## config.mk

```make
export PLATFORM = ihp-sg13g2
export DESIGN_NAME = mod_exp_engine
export DESIGN_NICKNAME = d
export VERILOG_FILES = /design/src/rtl/mod_exp_pkg.sv /design/src/rtl/mod_exp_engine_mod_mult.sv /design/src/rtl/mod_exp_engine.sv
export SDC_FILE = /design/constraint.sdc
export NUM_CORES = 1
export LEC_CHECK = 0
export BUFFER_PORTS_ARGS = -buffer_cell sg13g2_buf_4
export CORE_MARGIN = 24
export CORE_UTILIZATION = 45
export DETAILED_ROUTE_END_ITERATION = 16
export PLACE_DENSITY = 0.64
export SLEW_MARGIN = 20
export SYNTH_ARGS = -nofsm -noshare
export SYNTH_HDL_FRONTEND = slang
export SYNTH_HIERARCHICAL = 1
export SYNTH_SLANG_ARGS = --single-unit
```

## constraint.sdc

```tcl
create_clock -name clk_in -period 10.8 [get_ports clk_in]
set_input_delay 2.16 -clock clk_in [delete_from_list [all_inputs] [get_ports clk_in]]
set_output_delay 2.16 -clock clk_in [all_outputs]
set_load 0.01 [all_outputs]
```

## src/rtl/mod_exp_pkg.sv

```systemverilog
`default_nettype none
// +--------------------------------------------------------------------------+
// | Module      : mod_exp_pkg                                                |
// | Description : Shared types and helpers for the modular exponentiation    |
// |               engine: FSM state encoding and the fixed-latency formula.  |
// |               Optional feature macro: MOD_EXP_EARLY_TERM_EN              |
// | Revision    : 1.0                                                        |
// +--------------------------------------------------------------------------+
package mod_exp_pkg;

  // Engine control states
  typedef enum logic [1:0] {
    IDLE   = 2'd0,
    REDUCE = 2'd1,
    ROUND  = 2'd2,
    DONE   = 2'd3
  } state_t;

  // Latency from the accept cycle to the first cycle with a valid response
  // when the modulus is at least 2 and early termination is not built in:
  // one reduction phase plus one phase per exponent bit, each phase taking
  // WIDTH+1 cycles (WIDTH multiply cycles plus the hand-off cycle), plus one.
  function automatic int unsigned fixed_latency(input int unsigned width,
                                                input int unsigned exp_width);
    return (exp_width + 1) * (width + 1) + 1;
  endfunction

  // Latency for the trivial moduli 0 and 1, answered straight from IDLE
  localparam int unsigned C_SMALL_MOD_LATENCY = 1;

endpackage : mod_exp_pkg
`default_nettype wire

```

## src/rtl/mod_exp_engine_mod_mult.sv

```systemverilog
`default_nettype none
// +--------------------------------------------------------------------------+
// | Module      : mod_mult                                                   |
// | Description : Bit-serial interleaved modular multiplier, MSB first.      |
// |               product = a*b mod m, requires b < m. A start pulse in      |
// |               cycle T yields done (and a valid product) in cycle T+WIDTH.|
// | Revision    : 1.0                                                        |
// +--------------------------------------------------------------------------+
module mod_mult #(
  parameter int WIDTH = 16
) (
  input  logic             clk_in,
  input  logic             rst_n_in,
  input  logic             i_start,
  input  logic [WIDTH-1:0] i_a,
  input  logic [WIDTH-1:0] i_b,
  input  logic [WIDTH-1:0] i_m,
  output logic             o_done,
  output logic [WIDTH-1:0] o_product
);

  localparam int c_CNT_W = $clog2(WIDTH) + 1;

  logic               r_busy;
  logic [c_CNT_W-1:0] r_cnt;
  logic [WIDTH-1:0]   r_acc;
  logic [WIDTH-1:0]   r_a;
  logic [WIDTH-1:0]   r_b;
  logic [WIDTH-1:0]   r_m;

  logic [WIDTH-1:0]   w_acc_in;
  logic               w_bit_in;
  logic [WIDTH-1:0]   w_b_in;
  logic [WIDTH-1:0]   w_m_in;
  logic [WIDTH-1:0]   w_step;

  // One interleaved step: acc' = ((2*acc mod m) + (bit ? b : 0)) mod m.
  // With acc < m and b < m both intermediate sums stay below 2m, so a
  // single conditional subtract each and WIDTH+1 bits are enough.
  function automatic logic [WIDTH-1:0] f_step(input logic [WIDTH-1:0] acc,
                                              input logic             add,
                                              input logic [WIDTH-1:0] b,
                                              input logic [WIDTH-1:0] m);
    logic [WIDTH:0] dbl;
    logic [WIDTH:0] sum;
    dbl = {acc, 1'b0};
    if (dbl >= {1'b0, m}) dbl = dbl - {1'b0, m};
    sum = dbl + (add ? {1'b0, b} : {(WIDTH+1){1'b0}});
    if (sum >= {1'b0, m}) sum = sum - {1'b0, m};
    return sum[WIDTH-1:0];
  endfunction

  // The start cycle already processes the MSB straight from the inputs,
  // which is what lets done land exactly WIDTH cycles after start.
  always_comb begin
    w_acc_in = i_start ? {WIDTH{1'b0}} : r_acc;
    w_bit_in = i_start ? i_a[WIDTH-1]  : r_a[WIDTH-1];
    w_b_in   = i_start ? i_b           : r_b;
    w_m_in   = i_start ? i_m           : r_m;
    w_step   = f_step(w_acc_in, w_bit_in, w_b_in, w_m_in);
  end

  // Operand capture and the bit-serial accumulate loop
  always_ff @(posedge clk_in or negedge rst_n_in) begin
    if (!rst_n_in) begin
      r_busy <= 1'b0;
      r_cnt  <= '0;
      r_acc  <= '0;
      r_a    <= '0;
      r_b    <= '0;
      r_m    <= '0;
    end else if (i_start) begin
      r_busy <= 1'b1;
      r_cnt  <= c_CNT_W'(WIDTH - 1);
      r_acc  <= w_step;
      r_a    <= i_a << 1;
      r_b    <= i_b;
      r_m    <= i_m;
    end else if (r_busy) begin
      if (r_cnt != '0) begin
        r_cnt <= r_cnt - c_CNT_W'(1);
        r_acc <= w_step;
        r_a   <= r_a << 1;
      end else begin
        r_busy <= 1'b0;
      end
    end
  end

  assign o_done    = r_busy && (r_cnt == '0);
  assign o_product = r_acc;

endmodule : mod_mult
`default_nettype wire

```

## src/rtl/mod_exp_engine.sv

```systemverilog
`default_nettype none
// +--------------------------------------------------------------------------+
// | Module      : mod_exp_engine                                             |
// | Description : base^exp mod m by right-to-left square-and-multiply using  |
// |               two bit-serial modular multipliers. Fixed latency unless   |
// |               MOD_EXP_EARLY_TERM_EN is defined, which stops as soon as   |
// |               the remaining exponent bits are all zero.                  |
// | Revision    : 1.0                                                        |
// +--------------------------------------------------------------------------+
module mod_exp_engine
  import mod_exp_pkg::*;
#(
  parameter int WIDTH     = 16,
  parameter int EXP_WIDTH = 16
) (
  input  logic                 clk_in,
  input  logic                 rst_n_in,
  input  logic                 req_valid_in,
  output logic                 req_ready_out,
  input  logic [WIDTH-1:0]     base_in,
  input  logic [WIDTH-1:0]     modulus_in,
  input  logic [EXP_WIDTH-1:0] exponent_in,
  output logic                 resp_valid_out,
  input  logic                 resp_ready_in,
  output logic [WIDTH-1:0]     value_out,
  output logic                 error_out,
  output logic                 busy_out
);

  localparam int                 c_IDX_W    = (EXP_WIDTH > 1) ? $clog2(EXP_WIDTH) : 1;
  localparam logic [c_IDX_W-1:0] c_LAST_IDX = c_IDX_W'(EXP_WIDTH - 1);

  state_t               r_state;
  logic [WIDTH-1:0]     r_base;
  logic [WIDTH-1:0]     r_mod;
  logic [EXP_WIDTH-1:0] r_exp;
  logic [WIDTH-1:0]     r_b;
  logic [WIDTH-1:0]     r_r;
  logic [c_IDX_W-1:0]   r_idx;
  logic                 r_start;
  logic                 r_req_ready;
  logic                 r_resp_valid;
  logic [WIDTH-1:0]     r_value;
  logic                 r_error;
  logic                 r_busy;

  logic [WIDTH-1:0]     w_m0_a;
  logic [WIDTH-1:0]     w_m0_b;
  logic                 w_m0_start;
  logic                 w_m1_start;
  logic                 w_m0_done;
  logic                 w_m1_done;
  logic [WIDTH-1:0]     w_m0_p;
  logic [WIDTH-1:0]     w_m1_p;
  logic                 w_round_done;
  logic [WIDTH-1:0]     w_r_next;
  logic                 w_last_round;
  logic                 w_skip_rounds;

  // Multiplier 0 reduces the base during REDUCE and computes r*b in rounds;
  // multiplier 1 only squares b and is started in rounds only.
  always_comb begin
    w_m0_a       = (r_state == REDUCE) ? r_base : r_r;
    w_m0_b       = (r_state == REDUCE) ? WIDTH'(1) : r_b;
    w_m0_start   = r_start;
    w_m1_start   = r_start && (r_state == ROUND);
    w_round_done = w_m0_done && w_m1_done;
    w_r_next     = r_exp[r_idx] ? w_m0_p : r_r;
  end

`ifdef MOD_EXP_EARLY_TERM_EN
  logic [c_IDX_W:0]     w_idx_next;
  logic [EXP_WIDTH-1:0] w_exp_rest;

  // Stop once no set exponent bit remains above the current round
  always_comb begin
    w_idx_next    = {1'b0, r_idx} + (c_IDX_W+1)'(1);
    w_exp_rest    = r_exp >> w_idx_next;
    w_last_round  = (r_idx == c_LAST_IDX) || (w_exp_rest == '0);
    w_skip_rounds = (r_exp == '0);
  end
`else
  // Every exponent bit gets a round so timing never depends on the key
  always_comb begin
    w_last_round  = (r_idx == c_LAST_IDX);
    w_skip_rounds = 1'b0;
  end
`endif

  mod_mult #(.WIDTH(WIDTH)) u_mult_rb (
    .clk_in    (clk_in),
    .rst_n_in  (rst_n_in),
    .i_start   (w_m0_start),
    .i_a       (w_m0_a),
    .i_b       (w_m0_b),
    .i_m       (r_mod),
    .o_done    (w_m0_done),
    .o_product (w_m0_p)
  );

  mod_mult #(.WIDTH(WIDTH)) u_mult_bb (
    .clk_in    (clk_in),
    .rst_n_in  (rst_n_in),
    .i_start   (w_m1_start),
    .i_a       (r_b),
    .i_b       (r_b),
    .i_m       (r_mod),
    .o_done    (w_m1_done),
    .o_product (w_m1_p)
  );

  // Control FSM with registered handshake and result outputs
  always_ff @(posedge clk_in or negedge rst_n_in) begin
    if (!rst_n_in) begin
      r_state      <= IDLE;
      r_base       <= '0;
      r_mod        <= '0;
      r_exp        <= '0;
      r_b          <= '0;
      r_r          <= '0;
      r_idx        <= '0;
      r_start      <= 1'b0;
      r_req_ready  <= 1'b1;
      r_resp_valid <= 1'b0;
      r_value      <= '0;
      r_error      <= 1'b0;
      r_busy       <= 1'b0;
    end else begin
      r_start <= 1'b0;
      case (r_state)
        IDLE: begin
          if (req_valid_in && r_req_ready) begin
            r_base      <= base_in;
            r_mod       <= modulus_in;
            r_exp       <= exponent_in;
            r_idx       <= '0;
            r_req_ready <= 1'b0;
            r_busy      <= 1'b1;
            if (modulus_in < WIDTH'(2)) begin
              // m==0 is an error, m==1 makes every residue 0
              r_state      <= DONE;
              r_value      <= '0;
              r_error      <= (modulus_in == '0);
              r_resp_valid <= 1'b1;
            end else begin
              r_state <= REDUCE;
              r_error <= 1'b0;
              r_start <= 1'b1;
            end
          end
        end
        REDUCE: begin
          if (w_m0_done) begin
            r_b   <= w_m0_p;
            r_r   <= WIDTH'(1);
            r_idx <= '0;
            if (w_skip_rounds) begin
              r_state      <= DONE;
              r_value      <= WIDTH'(1);
              r_resp_valid <= 1'b1;
            end else begin
              r_state <= ROUND;
              r_start <= 1'b1;
            end
          end
        end
        ROUND: begin
          if (w_round_done) begin
            // Multiply always runs; the exponent bit only selects the result
            r_r <= w_r_next;
            r_b <= w_m1_p;
            if (w_last_round) begin
              r_state      <= DONE;
              r_value      <= w_r_next;
              r_resp_valid <= 1'b1;
            end else begin
              r_idx   <= r_idx + c_IDX_W'(1);
              r_start <= 1'b1;
            end
          end
        end
        DONE: begin
          if (resp_ready_in) begin
            r_state      <= IDLE;
            r_resp_valid <= 1'b0;
            r_req_ready  <= 1'b1;
            r_busy       <= 1'b0;
          end
        end
        default: r_state <= IDLE;
      endcase
    end
  end

  assign req_ready_out  = r_req_ready;
  assign resp_valid_out = r_resp_valid;
  assign value_out      = r_value;
  assign error_out      = r_error;
  assign busy_out       = r_busy;

`ifndef SYNTHESIS
`ifndef MOD_EXP_EARLY_TERM_EN
  localparam int unsigned c_LATENCY = fixed_latency(WIDTH, EXP_WIDTH);
  int unsigned r_sim_cycle;

  // Cycle index since accept; every response must land at a fixed latency
  always_ff @(posedge clk_in or negedge rst_n_in) begin
    if (!rst_n_in) begin
      r_sim_cycle <= 0;
    end else begin
      case (r_state)
        IDLE:          if (req_valid_in && r_req_ready) r_sim_cycle <= 1;
        REDUCE, ROUND: r_sim_cycle <= r_sim_cycle + 1;
        DONE: begin
          if (r_sim_cycle != 0) begin
            assert ((r_sim_cycle == c_LATENCY) || (r_sim_cycle == C_SMALL_MOD_LATENCY))
              else $error("mod_exp_engine: response latency %0d off", r_sim_cycle);
          end
          r_sim_cycle <= 0;
        end
        default: r_sim_cycle <= 0;
      endcase
    end
  end
`endif
`endif

endmodule : mod_exp_engine
`default_nettype wire

```

==> impl_metrics.py, run 1 <==
metrics = {
    "run_status": {
        "outcome": "finished clean",
    },
    "placed_design": {
        "port_buffers": 71,
        "placedCellCount": 2426,
        "dp_slack_ps": 4770,
        "place_congestion": 0.5364,
        "place_hpwl_um": 62100,
        "place_area_um2": 33860,
    },
    "synth": {
        "yosysUniqueCellTypes": 44,
        "yosys_register_bits": 245,
        "netlist_area_um2": 33630,
        "synth_top_cell_by_area": "dfrbpq_1",
        "yosys.area.top_type_share_pct": 35.69,
        "synth_nets": 2404,
        "ys.warnings.count": 5,
        "synthCells": 2352,
        "synth_seq_area_share_pct": 35.69,
        "syn-mean-instance-area_um2": 14.30,
        "synthTopCellsByArea": "dfrbpq_1, mux2_1, nand2_1, a21oi_1, o21ai_1",
        "ys.flop_type": "dfrbpq_1",
    },
    "worst_setup_path": {
        "path_max_fanout": 8,
        "critPathCaptureType": "flip-flop",
        "cp-start-kind": "flip-flop",
        "cp_num_buf_inv": 10,
        "critPathKind": "flip-flop to flip-flop",
        "cpPeakStageDelay_ps": 560,
        "required_ps": 10970,
        "crit_arrival_ps": 6350,
        "cp_slowest_cell": "a221oi_1",
        "critPathMostFrequentCell": "buf_1",
        "critPathTopFamily": "buffers and inverters",
    },
    "global_route": {
        "grt_overflow": 0,
        "grt_max_degree": 9,
        "grt_pass1_vias": 16980,
        "antenna_found_initial": 0,
        "grt_pass1_wl_um": 117900,
        "globalRouteTotalUtil_pct": 9.570,
    },
    "route": {
        "metal2Wirelength_um": 38640,
        "via_count": 17230,
        "detail-route-antenna-nets": 0,
        "wl_metal3_um": 34330,
        "wl_um": 76700,
        "vias_per_cell": 6.982,
        "drc": 0,
        "wl_metal4_um": 3693,
        "detail_route.wl_per_cell_um": 31.08,
        "drtPass1Iterations": 5,
        "drt_iter0_markers": 1083,
    },
    "floorplan": {
        "tapCellCount": 0,
        "die_area_um2": 103300,
        "core_area_um2": 73300,
        "top_level_ports": 72,
        "initial_core_util_pct": 45.87,
        "die_w_um": 321.4,
        "rows": 71,
        "die_h_um": 321.4,
    },
    "clock_network": {
        "postCtsSetupRepairBufs": 0,
        "cts_made_buffers": 40,
        "cts-resized-gates": 0,
        "cts_hold_buf": 0,
        "cts_max_level": 3,
        "cts_root_buffer": "buf_8",
        "clk_latency_ps": 310,
        "cts_tree": "built",
        "path_clk_slew_ps": 30,
        "cts_buffer_depth": 3,
        "cts.sinks": 245,
    },
    "sta": {
        "min_period_ps": 6182,
        "maxSlewViolCount": 0,
        "layout_setup_ws_ps": 4618,
        "fmax_mhz": 161.8,
        "fin_crit_sh_pct": 57.24,
        "rsz0062_at_grt": "false",
        "relSlewSlack_pct": 75.27,
        "hold_ws_ps": 286.0,
        "hold_violations": 0,
        "setup_viol_count_final": 0,
        "drv_fanout": 0,
        "worst_slew_pin_slew_ps": 620.2,
        "tns_ps": 0,
        "clock-skew-final_ps": 12.54,
    },
    "final_layout": {
        "antennaDiodeCount": 0,
        "final_area_um2": 35550,
        "nets": 2520,
        "area_growth_pct": 5.725,
        "drive_gt1_share_pct": 6.280,
        "final_cells": 2468,
    },
    "pwr": {
        "leakage_nw": 2551,
        "ir_drop_uv": 4367,
        "power_density_nw_per_um2": 150.3,
    },
    "worst_hold_path": {
        "hp-class": "flip-flop to flip-flop",
    },
    "run": {
        "max_cap_violations": 0,
    },
}
registers in the layout, summed over array words and instances, names as in the netlist, 2 cells and up:
signal and count:
u_mult_bb/r_b 16, u_mult_bb/r_a 15, u_mult_bb/o_product 16, r_base 16, u_mult_rb/r_b 16, u_mult_bb/r_m 16, r_idx 4, r_state 2
u_mult_rb/r_m 16, u_mult_bb/r_cnt 5, u_mult_rb/r_cnt 5, r_exp 16, r_b 16, r_r 16, u_mult_rb/o_product 16, value_out 16
u_mult_rb/r_a 15, r_mod 16
per-stage QoR:
step | power, mW | util [%]
2_1_floorplan | 3.996 | -
3_3_place_gp | 4.437 | 46.20
3_5_place_dp | 4.524 | 46.20
4_1_cts | 5.304 | 48.50
5_1_grt | 5.700 | 48.50
6_report | 5.342 | 48.50
path summary, 6_finish.rpt:
check,start,end,slack (ps),cells after the start
worst min register to register,r_r[0]$_DFFE_PN0P_,value_out[0]$_DFFE_PN0P_,290,2
worst min-delay path,r_r[0]$_DFFE_PN0P_,value_out[0]$_DFFE_PN0P_,290,2
max in group asynchronous,rst_n_in,u_mult_rb/r_a[14]$_DFFE_PN0P_,7060,8
worst max register to register,r_start$_DFF_PN0_,u_mult_rb/o_product[1]$_DFFE_PN0P_,4620,30
worst max-delay path,r_start$_DFF_PN0_,u_mult_rb/o_product[1]$_DFFE_PN0P_,4620,30
min in group asynchronous,rst_n_in,r_mod[14]$_DFFE_PN0P_,2100,1
cell families (layout without fill, tap and decap cells):
family / count (synthesis) / in the layout / synth area share, %
DFF: 245 / 245 / 35.69
and+or+nand+nor: 1005 / 1005 / 26.32
muxes: 131 / 131 / 7.258
buffers and inverters: 277 / 393 / 7.911
AOI/OAI and AO/OA: 551 / 551 / 16.65
xor gates and xnor gates: 143 / 143 / 6.173
layout make-up:
type                    count  area (µm²)
repair buffers            256        2373
inverters                  95       524.4
fillers                  4298       37750
multi-input cells        1830       18960
flip-flops and latches    245       12000
clock buffers              42        1687
layer usage:
layer	share of wire (%)	global-route usage, %	vias to the layer above
Metal5	0.047	0	-
Metal1	-	-	8527
Metal4	4.8	0.3578	5
Metal2	50	23.15	8069
Metal3	45	15.53	631
worst reg2reg max path: cells and delay by family, from the launching register on:
| family | cells | stage delay (ps) |
|---|---|---|
| AOI/OAI and AO/OA | 8 | 1860 |
| xor gates and xnor gates | 2 | 330 |
| buffers and inverters | 10 | 1900 |
| DFF | 1 | 180 |
| and+or+nand+nor | 10 | 1780 |
cell usage in the layout (no fill, tap or decap), types with 32 or more instances in the layout:
| master | instances |
|---|---|
| inv_1 | 93 |
| a21o_1 | 65 |
| buf_16 | 32 |
| nor2b_1 | 78 |
| nor2_1 | 200 |
| xor2_1 | 42 |
| mux2_1 | 126 |
| nand3_1 | 86 |
| dfrbpq_1 | 245 |
| nor3_1 | 81 |
| xnor2_1 | 101 |
| nand2_1 | 257 |
| buf_1 | 185 |
| a21oi_1 | 197 |
| a221oi_1 | 43 |
| and2_1 | 76 |
| nand2b_1 | 47 |
| o21ai_1 | 194 |
| or2_1 | 34 |
| a22oi_1 | 42 |
| buf_4 | 71 |
synthesized netlist by cell type (23+ instances only):
| master | count |
|---|---|
| a21o_1 | 65 |
| a21oi_1 | 197 |
| a221oi_1 | 43 |
| a22oi_1 | 42 |
| and2_1 | 76 |
| buf_1 | 92 |
| buf_2 | 38 |
| buf_8 | 27 |
| dfrbpq_1 | 245 |
| inv_1 | 93 |
| mux2_1 | 126 |
| nand2_1 | 257 |
| nand2b_1 | 47 |
| nand3_1 | 86 |
| nand4_1 | 23 |
| nor2_1 | 200 |
| nor2b_1 | 78 |
| nor3_1 | 81 |
| o21ai_1 | 194 |
| or2_1 | 34 |
| or3_1 | 25 |
| xnor2_1 | 101 |
| xor2_1 | 42 |
power breakdown:
| part | internal (mW) | switching (mW) |
|---|---|---|
| Sequential | 1.52 | 0.149 |
| Combinational | 1.20 | 1.70 |
| Clock | 0.498 | 0.277 |
| Total | 3.22 | 2.12 |
Note: power is estimated with default switching activity, not from simulation.
==> run 2, diff against run 1 <==
ABC_AREA = 1   (was not set)
PLACE_DENSITY = 0.67   (was 0.64)
clock period = 5.2 ns   (was 10.8 ns; I/O delays follow)
==> impl_metrics.py, run 2 <==
metrics = {
    "run_status": {
        "outcome": "finished clean",
    },
    "placed_design": {
        "place_hpwl_um": 48170,
        "port_buffers": 71,
        "place_congestion": 0.5244,
    },
    "global_route": {
        "globalRouteTotalUtil_pct": 8.276,
        "grt_pass1_vias": 14420,
        "antenna_found_initial": 0,
        "grt_max_degree": 9,
        "grt_pass1_wl_um": 92990,
        "grt_overflow": 0,
    },
    "clock_network": {
        "clk_latency_ps": 290,
        "path_clk_slew_ps": 30,
        "cts_tree": "built",
        "cts_made_buffers": 40,
        "cts.sinks": 245,
        "cts_buffer_depth": 3,
        "cts_max_level": 3,
        "cts_root_buffer": "buf_8",
    },
    "route": {
        "via_count": 14490,
        "detail-route-antenna-nets": 0,
        "drt_iter0_markers": 790,
        "detail_route.wl_per_cell_um": 25.02,
        "drtPass1Iterations": 4,
        "vias_per_cell": 6.116,
        "drc": 0,
        "wl_um": 59290,
    },
    "floorplan": {
        "tapCellCount": 0,
        "die_h_um": 303.9,
        "top_level_ports": 72,
        "die_area_um2": 92330,
        "core_area_um2": 64790,
        "rows": 67,
        "die_w_um": 303.9,
        "initial_core_util_pct": 45.46,
    },
    "worst_setup_path": {
        "critPathKind": "flip-flop to flip-flop",
        "path_max_fanout": 8,
        "cp_slowest_cell": "mux2_1",
        "required_ps": 5370,
        "critPathMostFrequentCell": "nand2_2",
        "critPathTopFamily": "simple AND/OR/NAND/NOR gates",
        "critPathCaptureType": "flip-flop",
        "cpPeakStageDelay_ps": 240,
        "cp_num_buf_inv": 6,
        "cp-start-kind": "flip-flop",
        "crit_arrival_ps": 4850,
    },
    "synth": {
        "synth_commonest_cells": "nand2_1, dfrbpq_1, inv_1, nand3_1, nor2_1",
        "yosys_register_bits": 245,
        "synth_top_cell_by_area": "dfrbpq_1",
        "yosysUniqueCellTypes": 35,
        "ys.flop_type": "dfrbpq_1",
        "netlist_area_um2": 29460,
        "syn-mean-instance-area_um2": 13.46,
        "synthCells": 2188,
        "synthTopCellsByArea": "dfrbpq_1, nand2_1, nand3_1, o21ai_1, mux2_1",
        "yosys.area.top_type_share_pct": 40.74,
        "yosysMostFrequentCell": "nand2_1",
        "synth_nets": 2240,
        "synth_seq_area_share_pct": 40.74,
        "ys.warnings.count": 5,
    },
    "final_layout": {
        "mostFrequentLayoutCells": "nand2_1, dfrbpq_1, inv_1, nand3_1, nor2_1",
        "area_growth_pct": 9.467,
        "antennaDiodeCount": 0,
        "drive_gt1_share_pct": 11.31,
        "final_common_cell": "nand2_1",
        "nets": 2422,
    },
    "sta": {
        "fin_crit_sh_pct": 89.88,
        "min_period_ps": 4674,
        "rsz0062_at_grt": "false",
        "tns_ps": 0,
        "hold_violations": 0,
        "maxSlewViolCount": 0,
        "setup_viol_count_final": 0,
        "fmax_mhz": 214.0,
        "worst_slew_pin_slew_ps": 424.6,
        "drv_fanout": 0,
        "relSlewSlack_pct": 83.07,
        "clock-skew-final_ps": 6.657,
    },
    "run": {
        "max_cap_violations": 0,
    },
    "worst_hold_path": {
        "hp-class": "flip-flop to flip-flop",
    },
}
## run 2: cell count changes in the layout (fill, tap and decap cells not counted), moves of 42 or more
cell      delta
mux2_1      -50
a21oi_1    -133
inv_1      +126
nand3_1    +108
nor3_1      -76
a21o_1      -58
and2_1      -66
nor2b_1     -42
nand2_2     +76
nand2_1    +281
nand2b_1    +45
a221oi_1    -43
## run 2: layer usage
layer	wire (µm)	vias to the layer above	global-route usage [%]
Metal1	-	7501	-
Metal2	31090	6648	20.47
Metal3	26260	345	13.32
Metal4	1938	0	0.02755
Metal5	0	-	0
## run 2: stage by stage
step           util [%]  cell area (µm²)  hold WS (ps)  instances  setup WS, ps
2_1_floorplan         -            29460         261.2       2188          1404
3_3_place_gp      47.12            30530         281.7       2327         493.6
3_5_place_dp      47.12            30530         281.5       2327         311.8
4_1_cts           49.72            32220         290.7       2369         293.7
5_1_grt           49.77            32250         306.2       2370         41.57
6_report          49.77            32250         288.8       2370         526.2
## run 2: worst reg2reg max path: cells and delay by family (launching register included)
family | cells | stage delay, ps
AO/OA/AOI/OAI | 5 | 610
AND/OR/NAND/NOR | 27 | 2530
multiplexers | 1 | 240
flip-flops | 1 | 230
buffers and inverters | 6 | 810
XOR/XNOR | 1 | 170
## run 2: cell families after synthesis
family | synth area share [%]
AND/OR/NAND/NOR | 33.49
buffers and inverters | 7.995
AO/OA/AOI/OAI | 8.785
flip-flops | 40.74
XOR/XNOR | 4.238
multiplexers | 4.749
## run 2: repair_timing
| action | CTS | global route |
|---|---|---|
| hold buffers | 0 | 0 |
| endpoints found under the setup margin | 0 | 32 |
| endpoints found under the hold margin | 0 | 0 |
| resized for setup | 0 | 7 |
| setup buffers | 0 | 1 |
## run 2: path summary, 6_finish.rpt
kind                                        start                                  to  depth (start not counted)  slack (ps)
max in group asynchronous                rst_n_in            value_out[9]$_DFFE_PN0P_                          6        3020
min in group asynchronous                rst_n_in       u_mult_bb/r_a[13]$_DFFE_PN0P_                          1         980
min reg2reg                    r_r[0]$_DFFE_PN0P_                  r_r[0]$_DFFE_PN0P_                          2         290
min                            r_r[0]$_DFFE_PN0P_                  r_r[0]$_DFFE_PN0P_                          2         290
max reg2reg                r_state[1]$_DFFE_PN0P_  u_mult_bb/o_product[7]$_DFFE_PN0P_                         40         530
max                        r_state[1]$_DFFE_PN0P_  u_mult_bb/o_product[7]$_DFFE_PN0P_                         40         530
## run 2: layout make-up
| cell class | count | area, µm² |
|---|---|---|
| clock buffers | 42 | 1687 |
| fillers | 3851 | 32550 |
| inverters | 228 | 1283 |
| multi-input cells | 1631 | 15110 |
| flip-flops and latches | 245 | 12000 |
| repair buffers | 224 | 2165 |
Power of run 2 is not shown: default switching activity piles up to over one toggle a cycle in this logic, so the estimate is an artifact.
==> run 3, diff against run 2 <==
BUFFER_PORTS_ARGS = not set   (was -buffer_cell sg13g2_buf_4)
DONT_BUFFER_PORTS = 1   (was not set)
PLACE_DENSITY = 0.65   (was 0.67)
==> impl_metrics.py, run 3 (same netlist as run 2, synthesis figures left out) <==
metrics = {
    "worst_setup_path": {
        "cpPeakStageDelay_ps": 230,
        "critPathKind": "flip-flop to flip-flop",
        "reg2reg_slack_ps": 520,
        "reg2reg_depth": 48,
        "path_max_fanout": 8,
        "r2r-start": "r_state[1]$_DFFE_PN0P_",
        "cp_slowest_cell": "dfrbpq_1",
        "crit_arrival_ps": 4860,
        "critPathCaptureType": "flip-flop",
        "critPathMostFrequentCell": "nand2_2",
        "cp-start-kind": "flip-flop",
        "required_ps": 5380,
        "critical_path.reg2reg.endpoint": "u_mult_bb/o_product[7]$_DFFE_PN0P_",
    },
    "sta": {
        "maxSlewViolCount": 0,
        "fmax_mhz": 213.8,
        "hold_violations": 0,
        "rsz0062_at_grt": "false",
        "tns_ps": 0,
        "relSlewSlack_pct": 80.77,
        "clock-skew-final_ps": 15.14,
        "setup_viol_count_final": 0,
        "min_period_ps": 4676,
        "worst_slew_pin_slew_ps": 482.2,
        "drv_fanout": 0,
        "fin_crit_sh_pct": 89.93,
    },
    "route": {
        "detail-route-antenna-nets": 0,
        "drtPass1Iterations": 4,
        "wl_um": 59150,
        "drc": 0,
        "drt_iter0_markers": 744,
        "via_count": 14140,
        "detail_route.wl_per_cell_um": 26.11,
        "vias_per_cell": 6.241,
    },
    "clock_network": {
        "cts_tree": "built",
        "cts_made_buffers": 40,
        "cts_root_buffer": "buf_8",
        "cts_max_level": 3,
        "path_clk_slew_ps": 30,
        "cts.sinks": 245,
        "clk_latency_ps": 300,
        "cts_buffer_depth": 3,
    },
    "run_status": {
        "outcome": "finished clean",
    },
    "floorplan": {
        "die_area_um2": 92330,
        "die_w_um": 303.9,
        "rows": 67,
        "tapCellCount": 0,
        "die_h_um": 303.9,
        "top_level_ports": 72,
        "initial_core_util_pct": 45.46,
        "core_area_um2": 64790,
    },
    "placed_design": {
        "place_hpwl_um": 46080,
        "port_buffers": 0,
        "place_congestion": 0.5028,
    },
    "global_route": {
        "antenna_found_initial": 0,
        "grt_max_degree": 246,
        "grt_pass1_wl_um": 92370,
        "grt_pass1_vias": 14140,
        "globalRouteTotalUtil_pct": 8.257,
        "grt_overflow": 0,
    },
    "worst_hold_path": {
        "hold_end": "r_r[0]$_DFFE_PN0P_",
        "min-delay-start": "r_r[0]$_DFFE_PN0P_",
        "hp-class": "flip-flop to flip-flop",
        "hold_depth": 2,
    },
    "final_layout": {
        "drive_gt1_share_pct": 8.830,
        "antennaDiodeCount": 0,
        "mostFrequentLayoutCells": "nand2_1, dfrbpq_1, inv_1, nand3_1, nor2_1",
        "area_growth_pct": 5.124,
        "nets": 2317,
        "final_common_cell": "nand2_1",
    },
    "run": {
        "max_cap_violations": 0,
    },
}
## run 3: cell count changes in the layout (fill, tap and decap cells not counted), sizes merged
cell	previous run	this run
buf	266	161
## run 3: metrics by stage
stage / instances / utilization (%) / hold slack [ps] / setup WS (ps) / cell area, µm²
2_1_floorplan: 2188 / - / 261.2 / 1404 / 29460
3_3_place_gp: 2218 / 45.10 / 275.2 / 367.2 / 29220
3_5_place_dp: 2218 / 45.10 / 283.3 / 129.9 / 29220
4_1_cts: 2260 / 47.70 / 292.1 / 112.5 / 30910
5_1_grt: 2265 / 47.79 / 304.1 / 23.18 / 30970
6_report: 2265 / 47.79 / 287.1 / 523.7 / 30970
## run 3: how the worst max path moves through the flow
stage | startpoint | end | slack (ps) | cells after the start
global route | r_state[1]$_DFFE_PN0P_ | u_mult_bb/o_product[9]$_DFFE_PN0P_ | 20 | 48
CTS | r_state[1]$_DFFE_PN0P_ | u_mult_bb/o_product[0]$_DFFE_PN0P_ | 110 | 48
global placement | r_state[1]$_DFFE_PN0P_ | u_mult_bb/o_product[5]$_DFFE_PN0P_ | 370 | 48
finish | r_state[1]$_DFFE_PN0P_ | u_mult_bb/o_product[7]$_DFFE_PN0P_ | 520 | 48
detailed placement | r_state[1]$_DFFE_PN0P_ | u_mult_bb/o_product[0]$_DFFE_PN0P_ | 130 | 48
floorplan | r_state[1]$_DFFE_PN0P_ | u_mult_bb/o_product[4]$_DFFE_PN0P_ | 1400 | 50
## run 3: repair_timing
action,CTS,global route
setup endpoints to repair,0,32
gates resized for setup,0,9
endpoints found under the hold margin,0,0
setup buffers,0,5
hold buffers,0,0
## run 3: critical path: cells and delay by family (launching register included)
kind,cells,cell delay [ps]
buffers and inverters,7,950
AND/OR/NAND/NOR,38,2920
XOR/XNOR,1,120
flip-flops,1,230
AO/OA/AOI/OAI,2,340
## run 3: metal layers
layer / vias up / routed length (µm) / share of wire (%) / track usage [%]
Metal1: 7289 / - / - / -
Metal2: 6479 / 30420 / 51 / 20.35
Metal3: 363 / 26150 / 44 / 13.14
Metal4: 4 / 2534 / 4.3 / 0.2709
Metal5: - / 44 / 0.074 / 0
## run 3: final cells by class
class                   count  area [µm²]
repair buffers            119       889.1
flip-flops and latches    245       12000
inverters                 228        1283
multi-input cells        1631       15100
clock buffers              42        1687
fillers                  3885       33830
Power of run 3 is left out for the same reason.
